## src/rtl/temp_conv_pkg.sv

```systemverilog
// Shared types, range limits and the built-in conversion ROM images for the
// temperature conversion engine.
package temp_conv_pkg;

  typedef enum logic {
    FMT_F2C = 1'b0,
    FMT_C2F = 1'b1
  } fmt_e;

  typedef enum logic [1:0] {
    IDLE,
    LOOKUP,
    CAPTURE,
    RESP
  } state_e;

  localparam int C_MIN = 0;
  localparam int C_MAX = 100;
  localparam int F_MIN = 32;
  localparam int F_MAX = 212;

  // Both ROMs use one address width: the F->C image needs 181 entries.
  localparam int ROM_AW = 8;

  localparam string C2F_IMAGE = "c2f.mem";
  localparam string F2C_IMAGE = "f2c.mem";

  // Round-half-up conversion tables; entries outside the valid range are 0.
  function automatic int rom_word(input bit is_f2c, input int addr);
    if (is_f2c) begin
      return (addr <= F_MAX - F_MIN) ? (addr * 10 + 9) / 18 : 0;
    end
    return (addr <= C_MAX - C_MIN) ? (addr * 18 + 5) / 10 + F_MIN : 0;
  endfunction

endpackage

```

## src/rtl/conv_rom.sv

```systemverilog
// Synchronous-read conversion ROM, one cycle of latency. The image is selected
// by name from the tables built into temp_conv_pkg.
module conv_rom
  import temp_conv_pkg::*;
#(
  parameter int    WIDTH    = 8,
  parameter int    ADDR_W   = 8,
  parameter string MEM_FILE = "c2f.mem"
) (
  input  logic              clk,
  input  logic [ADDR_W-1:0] addr_i,
  output logic [WIDTH-1:0]  data_o
);

  localparam int DEPTH  = 1 << ADDR_W;
  localparam bit IS_F2C = (MEM_FILE == F2C_IMAGE);

  logic [WIDTH-1:0] rom [DEPTH];

  for (genvar a = 0; a < DEPTH; a++) begin : g_img
    assign rom[a] = WIDTH'(rom_word(IS_F2C, a));
  end

  always_ff @(posedge clk) begin
    data_o <= rom[addr_i];
  end

endmodule

```

## src/rtl/temp_conv_engine.sv

```systemverilog
// Handshaked Celsius/Fahrenheit converter with a fixed two-edge latency,
// a per-channel last-result bank and a saturating out-of-range counter.
module temp_conv_engine
  import temp_conv_pkg::*;
#(
  parameter int    WIDTH    = 8,
  parameter int    NUM_CH   = 4,
  parameter int    CH_W     = (NUM_CH > 1) ? $clog2(NUM_CH) : 1,
  parameter int    ERR_W    = 16,
  parameter string C2F_FILE = "c2f.mem",
  parameter string F2C_FILE = "f2c.mem"
) (
  input  logic             clk,
  input  logic             rst,
  input  logic             in_valid,
  output logic             in_ready,
  input  logic [WIDTH-1:0] in_temp,
  input  logic             in_fmt,
  input  logic [CH_W-1:0]  in_ch,
  output logic             out_valid,
  input  logic             out_ready,
  output logic [WIDTH-1:0] out_temp,
  output logic             out_fmt,
  output logic [CH_W-1:0]  out_ch,
  output logic             out_err,
  input  logic [CH_W-1:0]  rd_ch,
  output logic [WIDTH-1:0] rd_temp,
  output logic             rd_err,
  output logic             rd_vld,
  output logic [ERR_W-1:0] err_count
);

  state_e           state_q;
  logic [WIDTH-1:0] temp_q;
  fmt_e             fmt_q;
  logic [CH_W-1:0]  ch_q;
  logic             range_err_q;

  logic             out_valid_q;
  logic [WIDTH-1:0] out_temp_q;
  fmt_e             out_fmt_q;
  logic [CH_W-1:0]  out_ch_q;
  logic             out_err_q;
  logic [ERR_W-1:0] err_cnt_q, err_cnt_d;

  logic [WIDTH-1:0] bank_temp_q [NUM_CH];
  logic             bank_err_q  [NUM_CH];
  logic             bank_vld_q  [NUM_CH];

  logic              in_range_err;
  logic [ROM_AW-1:0] c2f_addr, f2c_addr;
  logic [WIDTH-1:0]  c2f_data, f2c_data;
  logic [WIDTH-1:0]  cap_temp_d;

  assign in_range_err = (fmt_e'(in_fmt) == FMT_C2F)
                      ? (in_temp > WIDTH'(C_MAX))
                      : (in_temp < WIDTH'(F_MIN)) || (in_temp > WIDTH'(F_MAX));

  // Out-of-range requests read address 0 so the ROM never sees a wild index.
  assign c2f_addr = range_err_q ? '0 : temp_q[ROM_AW-1:0];
  assign f2c_addr = range_err_q ? '0 : ROM_AW'(temp_q - WIDTH'(F_MIN));

  conv_rom #(.WIDTH(WIDTH), .ADDR_W(ROM_AW), .MEM_FILE(C2F_FILE)) u_c2f_rom (
    .clk    (clk),
    .addr_i (c2f_addr),
    .data_o (c2f_data)
  );

  conv_rom #(.WIDTH(WIDTH), .ADDR_W(ROM_AW), .MEM_FILE(F2C_FILE)) u_f2c_rom (
    .clk    (clk),
    .addr_i (f2c_addr),
    .data_o (f2c_data)
  );

  assign cap_temp_d = range_err_q ? '0 : ((fmt_q == FMT_C2F) ? c2f_data : f2c_data);
  assign err_cnt_d  = (range_err_q && (err_cnt_q != '1)) ? err_cnt_q + 1'b1 : err_cnt_q;

  // NOTE: every register in this block uses <= so all state updates see the
  // pre-edge values, independent of statement order.
  always_ff @(posedge clk or posedge rst) begin
    if (rst) begin
      state_q     <= IDLE;
      temp_q      <= '0;
      fmt_q       <= FMT_F2C;
      ch_q        <= '0;
      range_err_q <= 1'b0;
      out_valid_q <= 1'b0;
      out_temp_q  <= '0;
      out_fmt_q   <= FMT_F2C;
      out_ch_q    <= '0;
      out_err_q   <= 1'b0;
      err_cnt_q   <= '0;
      // NOTE: the bank is a small register file, not a RAM; it must be reset
      // because rd_vld has to report "no result since reset".
      for (int i = 0; i < NUM_CH; i++) begin
        bank_temp_q[i] <= '0;
        bank_err_q[i]  <= 1'b0;
        bank_vld_q[i]  <= 1'b0;
      end
    end else begin
      unique case (state_q)
        IDLE: begin
          if (in_valid) begin
            temp_q      <= in_temp;
            fmt_q       <= fmt_e'(in_fmt);
            ch_q        <= in_ch;
            range_err_q <= in_range_err;
            state_q     <= LOOKUP;
          end
        end
        LOOKUP: state_q <= CAPTURE;
        CAPTURE: begin
          out_valid_q <= 1'b1;
          out_temp_q  <= cap_temp_d;
          out_fmt_q   <= fmt_q;
          out_ch_q    <= ch_q;
          out_err_q   <= range_err_q;
          err_cnt_q   <= err_cnt_d;
          if (int'(ch_q) < NUM_CH) begin
            bank_temp_q[ch_q] <= cap_temp_d;
            bank_err_q[ch_q]  <= range_err_q;
            bank_vld_q[ch_q]  <= 1'b1;
          end
          state_q <= RESP;
        end
        RESP: begin
          if (out_ready) begin
            out_valid_q <= 1'b0;
            state_q     <= IDLE;
          end
        end
        default: state_q <= IDLE;
      endcase
    end
  end

  assign in_ready  = (state_q == IDLE);
  assign out_valid = out_valid_q;
  assign out_temp  = out_temp_q;
  assign out_fmt   = out_fmt_q;
  assign out_ch    = out_ch_q;
  assign out_err   = out_err_q;
  assign err_count = err_cnt_q;

  // NOTE: outputs get defaults before the guarded read so no latch is inferred.
  always_comb begin
    rd_temp = '0;
    rd_err  = 1'b0;
    rd_vld  = 1'b0;
    if (int'(rd_ch) < NUM_CH) begin
      rd_temp = bank_temp_q[rd_ch];
      rd_err  = bank_err_q[rd_ch];
      rd_vld  = bank_vld_q[rd_ch];
    end
  end

endmodule

```

## config.mk

```make
export PLATFORM = ihp-sg13g2
export DESIGN_NAME = temp_conv_engine
export DESIGN_NICKNAME = d
export VERILOG_FILES = /design/src/rtl/temp_conv_pkg.sv /design/src/rtl/conv_rom.sv /design/src/rtl/temp_conv_engine.sv
export SDC_FILE = /design/constraint.sdc
export NUM_CORES = 1
export LEC_CHECK = 0
export BUFFER_PORTS_ARGS = -buffer_cell sg13g2_buf_4
export CAP_MARGIN = 40
export CORE_UTILIZATION = 40
export DETAILED_ROUTE_END_ITERATION = 8
export SETUP_SLACK_MARGIN = 0.5
export SLEW_MARGIN = 10
export SYNTH_ARGS = -nofsm -noshare
export SYNTH_HDL_FRONTEND = slang
export SYNTH_SLANG_ARGS = --single-unit
```

## constraint.sdc

```tcl
create_clock -name clk -period 2 [get_ports clk]
set_input_delay 0.1 -clock clk [delete_from_list [all_inputs] [get_ports clk]]
set_output_delay 0.1 -clock clk [all_outputs]
set_load 0.03 [all_outputs]
```

* Word level (Yosys, flattened, before mapping)
Memories as Yosys holds them, arrays and structs flattened. A register that Yosys moved wholly into a read port is not among the register bits.
Index checks and enable logic that the tools add are counted.
** Cells by class
- Multiplexer cells :: 25
- Eq/ne operators :: 6
- Bitwise logic cells :: 5
- Reduce and logical (&&, ||, !) cells :: 9
- $lt $le $gt $ge :: 6
- Add/subtract/negate cells :: 2
** Operators with widths (number)
- two-way mux 8 bit :: 7
- bitwise mux 32 bit :: 1
- inverter 8 -> 9 bit :: 2
- adder 16 x 1 -> 16 bit, second input constant :: 1
- binary-select mux 8 bit (select 2 bit) :: 1
- demux 8 bit (select 2 bit) :: 1
- != test 16 bit, second input constant :: 1
- > comparator 8 x 7 -> 1 bit, second input constant :: 1
- > comparator 8 bit, second input constant :: 1
- less-than comparator 8 x 6 -> 1 bit, second input constant :: 1
- case mux 2 bit (4 select lines) :: 1
- AND reduction 2 bit :: 4
- subtractor 8 x 6 -> 8 bit, second input constant :: 1
- two-way mux 1 bit :: 7
- greater-or-equal comparator 3 bit, second input constant :: 2
- inverter 2 -> 3 bit :: 2
- binary-select mux 1 bit (select 2 bit) :: 2
- bitwise mux 4 bit :: 1
- == test 2 bit, second input constant :: 2
- two-way mux 2 bit :: 2
- != test 2 bit, second input constant :: 2
- OR 4 bit :: 1
- less-than comparator 3 x 1 -> 1 bit, second input constant :: 1
- demux 1 bit (select 2 bit) :: 1
- other kinds (6) :: 7
** Storage, ports and cells
- Input bits :: 17
- Bits in read-only memories :: 4096
- Register bits after elaboration :: 83
- Output and inout port bits :: 40
- Word-level logic and storage cells :: 78
- Memories kept :: 2
** Memory list
- (name not given) :: depth 256, width 8, rd ports 1, clocked after memory_dff 1, write ports 0, RTL line conv_rom.sv:25 : data_o <= rom[addr_i];
- (name not given) :: depth 256, width 8, rd ports 1, clocked after memory_dff 1, write ports 0, RTL line conv_rom.sv:25

* Longest topological paths before layout
Gate-level depths: netlist of the first run.
- Depth in word-level cells :: 6
- Gate-level depth with buffers :: 9
- Depth with buffers taken out :: 6

* By module
Synthesis of the first run repeated with hierarchy kept, for this count alone.
** Second synthesis, totals
- Cell total of the unflattened synthesis :: 665
- Area total of the unflattened synthesis :: 11433.8 µm²
** Modules (own cells, without submodules)
- temp_conv_engine :: area each 6901.9 µm², seq. area each 4066.1 µm², cells each 297, instances 1
- conv_rom (u_f2c_rom) :: area each 2476.5 µm², seq. area each 342.9 µm², cells each 197, instances 1
- conv_rom (u_c2f_rom) :: area each 2055.4 µm², seq. area each 391.9 µm², cells each 171, instances 1

* Least setup slack after synthesis of the first run
OpenSTA, ideal clock, no wires.
- Kind :: register -> register
- Start :: register err_cnt_q[7], in the netlist err_count[7]
- End :: register err_cnt_q[14], in the netlist err_count[14]
- Cell stages (with the launch flop) :: 7
- Path slack :: 0.718 ns
- Clock period less this slack :: 1.282 ns
- Data required time :: 1.880 ns
- Data arrival time :: 1.162 ns
- Setup time :: 0.120 ns
- Path through :: dfrbpq_1 -> and4_1 -> nand3_1 -> nor4_2 -> and2_1 -> nand2_1 -> mux2_1
** Between the ends
- Word-level cells in the longest chain between the ends :: 3
- Elaborated cells on any way between the ends :: 4
- Classes of those cells :: add/sub (1); eq/ne (1); reduce/logical (2)
** RTL lines
- start: declaration :: RTL line temp_conv_engine.sv:44 : logic [ERR_W-1:0] err_cnt_q, err_cnt_d;
- start signal: assignment :: RTL line temp_conv_engine.sv:118 : err_cnt_q <= err_cnt_d;
- branches (longest 3 deep; another with adder 16 x 1 -> 16 bit)
Parallel ways; which one is timed is not known.
A chain may end at the register's enable or synchronous reset.

* Worst setup path after layout of the first run
- Start :: register temp_q[4]
- End :: register u_f2c_rom.data_o[1]
** Between the ends
- Word-level cells in the longest chain between the ends :: 3
** RTL lines
- start: declaration :: RTL line temp_conv_engine.sv:34 : logic [WIDTH-1:0] temp_q;
- start signal: assignment :: RTL line temp_conv_engine.sv:104 : temp_q <= in_temp;
- subtractor 8 x 6 -> 8 bit :: RTL line temp_conv_engine.sv:61 : assign f2c_addr = range_err_q ? '0 : ROM_AW'(temp_q - WIDTH'(F_MIN));
- two-way mux 8 bit :: RTL line temp_conv_engine.sv:61
- inverter 8 -> 9 bit (implied by the code) :: RTL line conv_rom.sv:25
- end: declaration :: RTL line conv_rom.sv:12 : output logic [WIDTH-1:0] data_o
No other way between the ends.

==> results.json, run 1 <==
{
  "status": "complete, but fails checks",
  "violations": "max-fanout violations",
  "vdd_drop_max_mv": 18.4,
  "gr-usage-metal2_pct": 18.6,
  "worstPathMaxFanout": 8,
  "tns_ns": 0,
  "hpwl_um": 18200,
  "worstHoldStart": "out_ready",
  "final.period_utilization_pct": 72.1,
  "nFillCells": 1526,
  "grt_usage_pct": 7.79,
  "skew_ns": 0.00538,
  "hold_viol": 0,
  "dr_wl_metal3_um": 10400,
  "grt_most_used_layer": "Metal2",
  "cp.arrival_ns": 1.62,
  "syn_to_final_growth_pct": 20.1,
  "syn_inst": 677,
  "grt-ovfl-total": 0,
  "clk_pin_slew_ns": 0.03,
  "min_path_type": "in2reg",
  "die_h_um": 201,
  "drv_cap": 0,
  "cts_made_buffers": 17,
  "rows": 43,
  "drv_fanout": 1,
  "crit_type": "reg2reg",
  "end_kind": "register",
  "pwr_density_cell_mw_per_mm2": 779,
  "synth_seq_cells": 98,
  "antenna_found_initial": 0,
  "cp-start-kind": "register",
  "setup_viol": 0,
  "drt_drc_violations_left": 0,
  "metal4_usage_pct": 0.643,
  "period_minus_slack_ns": 1.44,
  "nWellTaps": 0,
  "crit_start": "temp_q[4]$_DFFE_PP0P_",
  "finalNetCount": 826,
  "h-tree-depth": 4,
  "drt_iter0_drc": 361,
  "ff2ff_setup_slack_ns": 0.56,
  "rsz0062_at_grt": "true",
  "core-area_sq_mm": 0.0268,
  "post_drt_wl_per_cell_um": 28.5,
  "slew_headroom_pct": 87.5,
  "gp_congestion": 0.560,
  "worst_pin_slew_ns": 0.312,
  "fin_cells": 821,
  "wirelength_um": 23400,
  "dr_wl_metal4_um": 1870,
  "ant_nets": 0,
  "die_area_sq_mm": 0.0402,
  "synth_area_sq_mm": 0.0110,
  "clk_latency_ns": 0.30,
  "clkSinkCount": 98,
  "worstPathRequired_ns": 2.18,
  "yosysSeqAreaShare_pct": 43.8,
  "firstDrtPassIters": 4,
  "pin_count": 57,
  "vias_per_cell": 6.91,
  "initial_core_util_pct": 40.9,
  "fmax_ghz": 0.694,
  "wl_metal2_um": 11100,
  "grt_pass1_wl_um": 36600,
  "syn_area_per_cell_sq_um": 16.2,
  "dp.cells": 775,
  "drv_slew": 0,
  "ys_types": 37,
  "cts_buffer_depth": 2,
  "numPortBuffers": 56,
  "drive_above_1_share_pct": 16.4,
  "cts-root-buf": "buf_8",
  "grt_pass1_vias": 5641,
  "antenna_cells": 0,
  "die_w_um": 201,
  "postLayoutCoreUtil_pct": 49.1,
  "cts_tree": "built",
  "grt_max_degree": 17,
  "yosysWarnings": 1,
  "p_leak_nw": 942,
  "gr-usage-metal3_pct": 12.6,
  "via_count": 5673,
  "reg2reg_from": "temp_q[4]$_DFFE_PP0P_"
}
-- cell families (layout without fill, tap and decap cells) --
family / Yosys count / count (layout) / share of synthesized area [%]
multiplexers: 68 / 68 / 13.1
AND/OR/NAND/NOR: 245 / 245 / 19.6
XOR/XNOR: 21 / 21 / 2.78
buffers and inverters: 80 / 210 / 5.91
flip-flops: 98 / 98 / 43.8
AO/OA/AOI/OAI: 164 / 164 / 14.9
other: 1 / 15 / 0.0662
-- final cells by class --
type	instances	area, sq um	area share [%]
Clock buffer	17	749	5.69
Tie cell	15	109	0.826
Clock inverter	14	76.2	0.578
Timing Repair Buffer	159	1740	13.2
Inverter	20	114	0.867
Multi-Input combinational cell	498	5580	42.4
Sequential cell	98	4800	36.5
-- cell usage in the layout, fill, tap and decap left out, types with 4 or more instances in the layout --
cell and count:
dfrbpq_1 96, o21ai_1 65, a21oi_1 59, buf_4 59, buf_1 59, mux2_1 58
nand2_1 55, nor2_1 48, inv_1 31, buf_2 29, nand3_1 27, nand2b_1 25
nor3_1 18, xnor2_1 17, a22oi_1 17, a221oi_1 16, buf_16 16, tiehi 15
dlygate4sd3_1 12, nor4_1 10, mux4_1 10, or2_1 9, and2_1 8, a21o_1 7
nor2b_1 6, nor2_2 6, nor2b_2 5, xor2_1 4, nand2b_2 4
-- path summary, 6_finish.rpt --
kind | endpoint | cells past startpoint
worst min-delay path | state_q[0]$_DFFE_PP0P_ | 3
worst max-delay path | u_f2c_rom.data_o[1]$_DFF_P_ | 8
worst max register to register | u_f2c_rom.data_o[1]$_DFF_P_ | 8
worst min register to register | bank_temp_q[23]$_DFFE_PP0P_ | 2
max in group asynchronous | bank_temp_q[2]$_DFFE_PP0P_ | 5
min in group asynchronous | err_count[13]$_DFFE_PP0P_ | 2
-- cell usage after synthesis (all sizes together) --
cell	instances	area share (%)
dfrbpq	98	44
o21ai	65	5.4
buf	60	4.9
a21oi	59	4.9
mux2	58	9.6
nand2	58	3.9
nor2	54	3.6
nand2b	29	2.4
nand3	27	2.2
nor3	21	1.9
inv	20	1.0
a22oi	17	1.7
xnor2	17	2.2
a221oi	16	2.1
nor4	12	1.3
nor2b	11	0.98
mux4	10	3.5
or2	10	0.83
and2	9	0.74
a21o	7	0.81
xor2	4	0.53
nand3b	3	0.35
nand4	3	0.30
and3	2	0.23
and4	2	0.26
or3	2	0.23
or4	2	0.26
tiehi	1	0.066
-- critical path, cell delays in order (launching register included) --
cell	delay, ns
dfrbpq_1	0.25
buf_2	0.16
buf_2	0.14
buf_2	0.14
buf_1	0.16
nand3_1	0.12
nand3_1	0.08
nor4_1	0.07
or4_1	0.19
-- routing by layer --
layer	vias up	share of wire [%]
Metal5	-	0.25
Metal4	13	8.0
Metal3	306	44
Metal2	2626	47
Metal1	2728	-
-- repair_timing --
item | in CTS | in global routing
setup buffers | 1 | 2
hold buffers | 12 | 0
hold endpoints to repair | 12 | 0
setup endpoints to repair | 8 | 15
pin swaps | 1 | 3
gates resized for setup | 4 | 36
-- state kept, by name, indices dropped and copies added (netlist names) --
| signal | cells |
|---|---|
| out_valid | 1 |
| ch_q | 2 |
| out_ch | 2 |
| range_err_q | 1 |
| u_f2c_rom.data_o | 7 |
| state_q | 2 |
| out_temp | 8 |
| temp_q | 8 |
| out_err | 1 |
| fmt_q | 1 |
| err_count | 16 |
| bank_temp_q | 32 |
| out_fmt | 1 |
| bank_err_q | 4 |
| bank_vld_q | 4 |
| u_c2f_rom.data_o | 8 |
-- stage by stage --
step	cell area [sq um]	setup slack [ns]	hold WS (ns)	total power, mW
6_report	13200	0.558	0.0425	10.3
5_1_grt	13200	0.496	0.0238	10.8
4_1_cts	13000	0.502	0.0227	10.1
3_5_place_dp	12000	0.487	0.283	8.22
3_3_place_gp	12000	0.497	0.275	8.18
2_1_floorplan	11100	0.718	0.223	7.00
-- power breakdown --
group / switching [mW] / internal (mW)
clock: 0.614 / 1.22
combinational: 2.61 / 1.87
sequential: 0.310 / 3.64
total: 3.53 / 6.73
No activity file was read; power rests on OpenSTA's default activity.
==> run 2: changes to the inputs <==
clock period = 1.3 ns   (was 2 ns; I/O delays follow)
==> run 2 against run 1 <==
Effect of this change:
- highest routed layer unchanged
- worst setup slack worse by 0.53 ns
- clock-buffer cell count is 1 higher
- via count is 14% higher
- maximum frequency is 13% higher
- clock skew is 0.0010 ns higher
- global-route usage is 1.3 points higher
- the flow still finishes with violations (max-fanout violations)
- die area stayed put
- critical path type unchanged
- power is 84% higher
- wire length is 20% higher
==> results.json, run 2 (synthesis gave the netlist of run 1 again) <==
{
  "status": "complete, but fails checks",
  "violations": "max-fanout violations",
  "cp.arrival_ns": 1.45,
  "most-common-layout-cells": "buf_1, dfrbpq_1, o21ai_1",
  "h-tree-depth": 4,
  "fin_cells": 984,
  "drv_fanout": 1,
  "cp-start-kind": "register",
  "finalNetCount": 988,
  "dp.cells": 839,
  "vdd_drop_max_mv": 23.0,
  "via_count": 6493,
  "antenna_cells": 0,
  "grt_pass1_wl_um": 42400,
  "ant_nets": 0,
  "min_path_type": "in2async",
  "slowest_delay_ns": 0.24,
  "die_w_um": 201,
  "tns_ns": 0,
  "critical_path_buf_inv_count": 3,
  "end_kind": "register",
  "firstDrtPassIters": 5,
  "slowest_stage": "dfrbpq_2",
  "worstPathRequired_ns": 1.48,
  "drt_drc_violations_left": 0,
  "p_leak_nw": 842,
  "grt-ovfl-total": 0,
  "gp_congestion": 0.537,
  "antenna_found_initial": 0,
  "regMostFlops": "bank_temp_q",
  "cts_tree": "built",
  "final.period_utilization_pct": 98.1,
  "numPortBuffers": 56,
  "nWellTaps": 0,
  "power_mw": 18.9,
  "largest_reg_flops": 32,
  "hpwl_um": 19900,
  "nFillCells": 1326,
  "pin_count": 57,
  "worstPathMaxFanout": 8,
  "grt_pass1_vias": 6285,
  "clk_latency_ns": 0.30,
  "rsz0062_at_grt": "true",
  "fmax_ghz": 0.784,
  "wirelength_um": 28100,
  "layout_commonest_cell": "buf_1",
  "die_h_um": 201,
  "whs_ns": 0.0765,
  "clk_pin_slew_ns": 0.03,
  "drv_cap": 0,
  "clkSinkCount": 98,
  "setup_viol": 0,
  "drv_slew": 0,
  "worst_pin_slew_ns": 0.269,
  "die_area_sq_mm": 0.0402,
  "slew_headroom_pct": 89.3,
  "rows": 43,
  "post_drt_wl_per_cell_um": 28.6,
  "cp_top_family": "compound AO/OA/AOI/OAI gates",
  "grt_usage_pct": 9.08,
  "cts-root-buf": "buf_8",
  "core-area_sq_mm": 0.0268,
  "crit_type": "reg2reg",
  "period_minus_slack_ns": 1.28,
  "drive_above_1_share_pct": 29.8,
  "cts_made_buffers": 17,
  "hold_viol": 0,
  "skew_ns": 0.00641,
  "drt_iter0_drc": 720,
  "cts_buffer_depth": 2,
  "grt_max_degree": 17,
  "syn_to_final_growth_pct": 44.1,
  "path_cells": "buf_2 -> buf_8 -> buf_8 -> a21o_1 -> nand3_1 -> o21ai_1 -> a22oi_1 -> o21ai_1 -> a21o_1",
  "pwr_density_cell_mw_per_mm2": 1190,
  "vias_per_cell": 6.60,
  "initial_core_util_pct": 40.9,
  "postLayoutCoreUtil_pct": 58.9
}
[run 2: cell count changes in the layout (fill, tap and decap cells not counted), moves of 6 or more]
cell | before | now
dfrbpq_2 | 2 | 28
nand2_2 | 3 | 17
nor2_2 | 6 | 18
inv_1 | 31 | 25
buf_8 | 1 | 45
dfrbpq_1 | 96 | 70
buf_2 | 29 | 44
nand2_1 | 55 | 41
a21oi_2 | 0 | 18
buf_1 | 59 | 151
buf_16 | 16 | 24
nor2_1 | 48 | 36
a21oi_1 | 59 | 41
[run 2: worst paths after layout]
kind / startpoint / to / slack [ns] / cells past startpoint
setup / recovery: temp_q[2]$_DFFE_PP0P_ / u_f2c_rom.data_o[3]$_DFF_P_ / 0.02 / 9
hold / removal: rst / bank_temp_q[0]$_DFFE_PP0P_ / 0.08 / 3
setup reg to reg: temp_q[2]$_DFFE_PP0P_ / u_f2c_rom.data_o[3]$_DFF_P_ / 0.02 / 9
hold reg to reg: bank_err_q[2]$_DFFE_PP0P_ / bank_err_q[2]$_DFFE_PP0P_ / 0.29 / 2
max in group asynchronous: rst / bank_temp_q[1]$_DFFE_PP0P_ / 0.83 / 3
min in group clk: in_temp[4] / range_err_q$_DFFE_PP0P_ / 0.14 / 5
[run 2: repair_timing]
action                                  4_1_cts  5_1_grt
pin swaps                                    65       42
resized for setup                           119       67
endpoints found under the setup margin      102      110
endpoints found under the hold margin        14        0
cloned                                        0        0
hold buffers                                 14        0
setup buffers                                67       32
[run 2: worst register-to-register path, stage by stage, from the launching register on]
cell and delay, ns:
dfrbpq_2 0.24, buf_2 0.11, buf_8 0.09, buf_8 0.07, a21o_1 0.07, nand3_1 0.11
o21ai_1 0.07, a22oi_1 0.10, o21ai_1 0.15, a21o_1 0.14
[run 2: per-layer routing]
| layer | global-route usage (%) | routed length, um |
|---|---|---|
| Metal5 | 0 | 86 |
| Metal4 | 0.444 | 2250 |
| Metal3 | 13.1 | 11000 |
| Metal2 | 24.0 | 14800 |
[run 2: through the flow]
stage | worst slack (ns) | area, sq um
5_1_grt | -0.0224 | 15800
3_3_place_gp | 0.0209 | 12900
2_1_floorplan | 0.0901 | 11800
4_1_cts | 0.111 | 15100
6_report | 0.0245 | 15800
3_5_place_dp | 0.00369 | 12900
[run 2: where the power goes]
part / switching, mW / internal [mW]
sequential: 0.519 / 5.66
combinational: 5.00 / 4.87
clock: 0.949 / 1.88
total: 6.47 / 12.4
[run 2: cell type report]
class	instances	area, sq um	area share (%)
clock buffer	18	757	4.79
clock inverter	14	76.2	0.482
inverter	20	158	0.999
multi-input combinational	498	5860	37.0
sequential	98	4850	30.7
tie	15	109	0.689
timing repair buffer	321	4000	25.3
==> run 3: changes to the inputs <==
ABC_AREA = 1   (was unset)
==> run 3 against run 2 <==
Effect of this change:
- die area down 3.2%
- first-iteration DRC count down 36%
- sequential power up 3.7%
- clock power down 1%
- clock skew about the same
- synthesized cell count up 15%
- power down 3.8%
- worst hold slack better by 0.022 ns
- critical path type unchanged
- the flow finishes with violations (max-fanout violations, negative setup slack)
- flip-flop and latch count unchanged
==> results.json, run 3 <==
{
  "status": "complete, but fails checks",
  "violations": "max-fanout violations, negative setup slack",
  "ant_nets": 0,
  "whs_ns": 0.0990,
  "period_minus_slack_ns": 1.60,
  "antenna_found_initial": 0,
  "slew_headroom_pct": 88.9,
  "grt_pass1_wl_um": 42500,
  "drt_drc_violations_left": 0,
  "via_count": 7001,
  "ff2ff_setup_slack_ns": -0.30,
  "wirelength_um": 29500,
  "cts_buffer_depth": 2,
  "clk_pin_slew_ns": 0.03,
  "vdd_drop_max_mv": 12.3,
  "largest_reg_flops": 32,
  "cts-root-buf": "buf_8",
  "grt_pass1_vias": 6653,
  "cts_made_buffers": 17,
  "synth_area_leaders": "dfrbpq_1, a21oi_1, nor2_1, nand2_1, o21ai_1",
  "pin_count": 57,
  "die_w_um": 197,
  "firstDrtPassIters": 5,
  "end_kind": "register",
  "post-synth-top-area-cell": "dfrbpq_1",
  "multi_input_area_sq_mm": 0.00593,
  "hpwl_um": 18900,
  "grt_usage_pct": 9.35,
  "rr_worst_depth": 11,
  "worstPathRequired_ns": 1.48,
  "min_path_type": "in2async",
  "skew_ns": 0.00655,
  "rsz0062_at_grt": "true",
  "combPwrFrac_pct": 49.3,
  "h-tree-depth": 4,
  "syn_area_per_cell_sq_um": 13.6,
  "slowest_stage": "nand4_1",
  "placed_area_sq_mm": 0.0132,
  "yosysWarnings": 1,
  "final.period_utilization_pct": 123,
  "syn_to_final_growth_pct": 66.3,
  "drv_cap": 0,
  "finalNetCount": 1193,
  "synth_area_sq_mm": 0.0105,
  "synth.top_cells.by_count": "a21oi_1, nor2_1, nand2_1",
  "synth_seq_cells": 98,
  "cp_top_family": "simple AND/OR/NAND/NOR gates",
  "gp_congestion": 0.502,
  "pwr_density_cell_mw_per_mm2": 1040,
  "wl_metal2_um": 16200,
  "numPortBuffers": 56,
  "slowest_delay_ns": 0.19,
  "clk_latency_ns": 0.30,
  "yosysMostFrequentCell": "a21oi_1",
  "core-area_sq_mm": 0.0257,
  "clkSinkCount": 98,
  "ys_types": 30,
  "hold_viol": 0,
  "drive_above_1_share_pct": 44.9,
  "vias_per_cell": 5.89,
  "power_mw": 18.2,
  "top_layer": "Metal5",
  "power.switching_mw": 6.03,
  "grt-ovfl-total": 0,
  "p_leak_nw": 701,
  "synth_top_cell_area_share_pct": 45.5,
  "drt_iter0_drc": 460,
  "yosysSeqAreaShare_pct": 45.5,
  "fmax_ghz": 0.624,
  "dr_wl_metal3_um": 11600,
  "drv_slew": 0,
  "syn_inst": 778,
  "dr_wl_metal4_um": 1710,
  "antenna_cells": 0,
  "crit_start": "err_count[3]$_DFFE_PP0P_",
  "rows": 42,
  "worst_pin_slew_ns": 0.278,
  "post_drt_wl_per_cell_um": 24.8,
  "nWellTaps": 0,
  "most-common-layout-cells": "buf_1, nor2_2, a21oi_2",
  "fin_cells": 1188,
  "final_area_sq_mm": 0.0175,
  "path_cells": "inv_1 -> nor3_2 -> nand4_1 -> nor3_2 -> nand3_1 -> nor3_2 -> nand3_1 -> buf_2 -> buf_4 -> nand3_1 -> nand2_2",
  "grt_max_degree": 17,
  "critical_path_buf_inv_count": 3,
  "die_area_sq_mm": 0.0389,
  "cp-start-kind": "register",
  "regMostFlops": "bank_temp_q",
  "crit_type": "reg2reg",
  "setup_ws_ns": -0.302,
  "register_area_sq_mm": 0.00489,
  "nFillCells": 1139,
  "synth_flop_cell": "dfrbpq_1",
  "initial_core_util_pct": 41.1,
  "worstPathMaxFanout": 4,
  "layout_commonest_cell": "buf_1",
  "seqPwrFrac_pct": 35.3,
  "drv_fanout": 1,
  "setup_viol": 20,
  "reg2reg_from": "err_count[3]$_DFFE_PP0P_",
  "p_sw_share_pct": 33.2,
  "p_int_mw": 12.1,
  "timing.rr.end": "err_count[7]$_DFFE_PP0P_",
  "dp.cells": 993,
  "endpoint": "err_count[7]$_DFFE_PP0P_",
  "critical_path_depth": 11,
  "cts_tree": "built",
  "cp.arrival_ns": 1.79,
  "die_h_um": 197,
  "power_frac_clock_pct": 15.4
}
==> run 3: changes by cell type after synthesis, sizes merged, moves of 7 or more <==
| cell | delta |
|---|---|
| mux4 | -10 |
| xnor2 | -14 |
| a21oi | +57 |
| nand2b | -24 |
| mux2 | -51 |
| a221oi | -7 |
| nor3 | -10 |
| buf | -17 |
| nand3 | +12 |
| nand2 | +77 |
| nor4 | -11 |
| and2 | -7 |
| inv | +58 |
| nor2 | +63 |
==> run 3: worst min-delay path by stage <==
stage / start / endpoint / slack, ns / cells after the start
finish: rst / err_count[11]$_DFFE_PP0P_ / 0.1 / 3
global route: rst / err_count[11]$_DFFE_PP0P_ / 0.08 / 3
CTS: rst / err_count[11]$_DFFE_PP0P_ / 0.08 / 3
detailed placement: out_ready / state_q[0]$_DFFE_PP0P_ / 0.24 / 2
global placement: out_ready / state_q[0]$_DFFE_PP0P_ / 0.23 / 2
floorplan: out_ready / state_q[0]$_DFFE_PP0P_ / 0.14 / 1
==> run 3: worst reg2reg max path: cells and delay by family, from the launching register on <==
kind / cells / stage delay, ns
and+or+nand+nor: 8 / 1.00
DFF: 1 / 0.18
buffers and inverters: 3 / 0.30
==> run 3: final cells by class <==
type	count	share of cell area [%]
Multi-Input combinational cell	558	33.8
Timing Repair Buffer	408	29.9
Tie cell	15	0.621
Clock buffer	17	4.27
Inverter	78	2.99
Clock inverter	14	0.435
Sequential cell	98	27.9
==> run 3: through the flow <==
step / util [%] / setup TNS (ns) / setup slack [ns]
after floorplan: - / -4.78 / -0.334
after global placement: 51.4 / -0.807 / -0.0615
after detailed placement: 51.4 / -2.11 / -0.132
after CTS: 63.7 / -1.67 / -0.117
after global routing: 68.3 / -7.07 / -0.422
final: 68.3 / -4.28 / -0.302
==> run 3: power groups by stage <==
stage               combinational, mW  sequential [mW]  clock [mW]
floorplan                        3.92             6.32           0
global placement                 5.81             6.25           0
detailed placement               5.85             6.27           0
CTS                              7.57             6.34        2.82
global route                     9.63             6.49        2.95
finish                           8.96             6.41        2.79
==> run 3: cell families (layout without fill, tap and decap cells) <==
logic type,count (synthesis),count (layout),share of synthesized area (%)
XOR/XNOR,8,8,1.10
flip-flops,98,98,45.5
AO/OA/AOI/OAI,219,219,20.0
other,1,15,0.0688
multiplexers,7,7,1.20
AND/OR/NAND/NOR,324,324,24.7
buffers and inverters,121,517,7.38
==> run 3: per-layer routing <==
metal   up-vias  GRT usage (%)
Metal1     3463              -
Metal2     3242           24.8
Metal3      294           13.7
Metal4        2          0.160
Metal5        -              0
==> run 3: what timing repair did <==
| action | in CTS | in global routing |
|---|---|---|
| gates cloned | 0 | 0 |
| hold buffers | 14 | 0 |
| gates resized for setup | 225 | 136 |
| setup buffers | 104 | 46 |
| endpoints found under the hold margin | 15 | 0 |
| pin swaps | 74 | 98 |
| endpoints found under the setup margin | 112 | 118 |
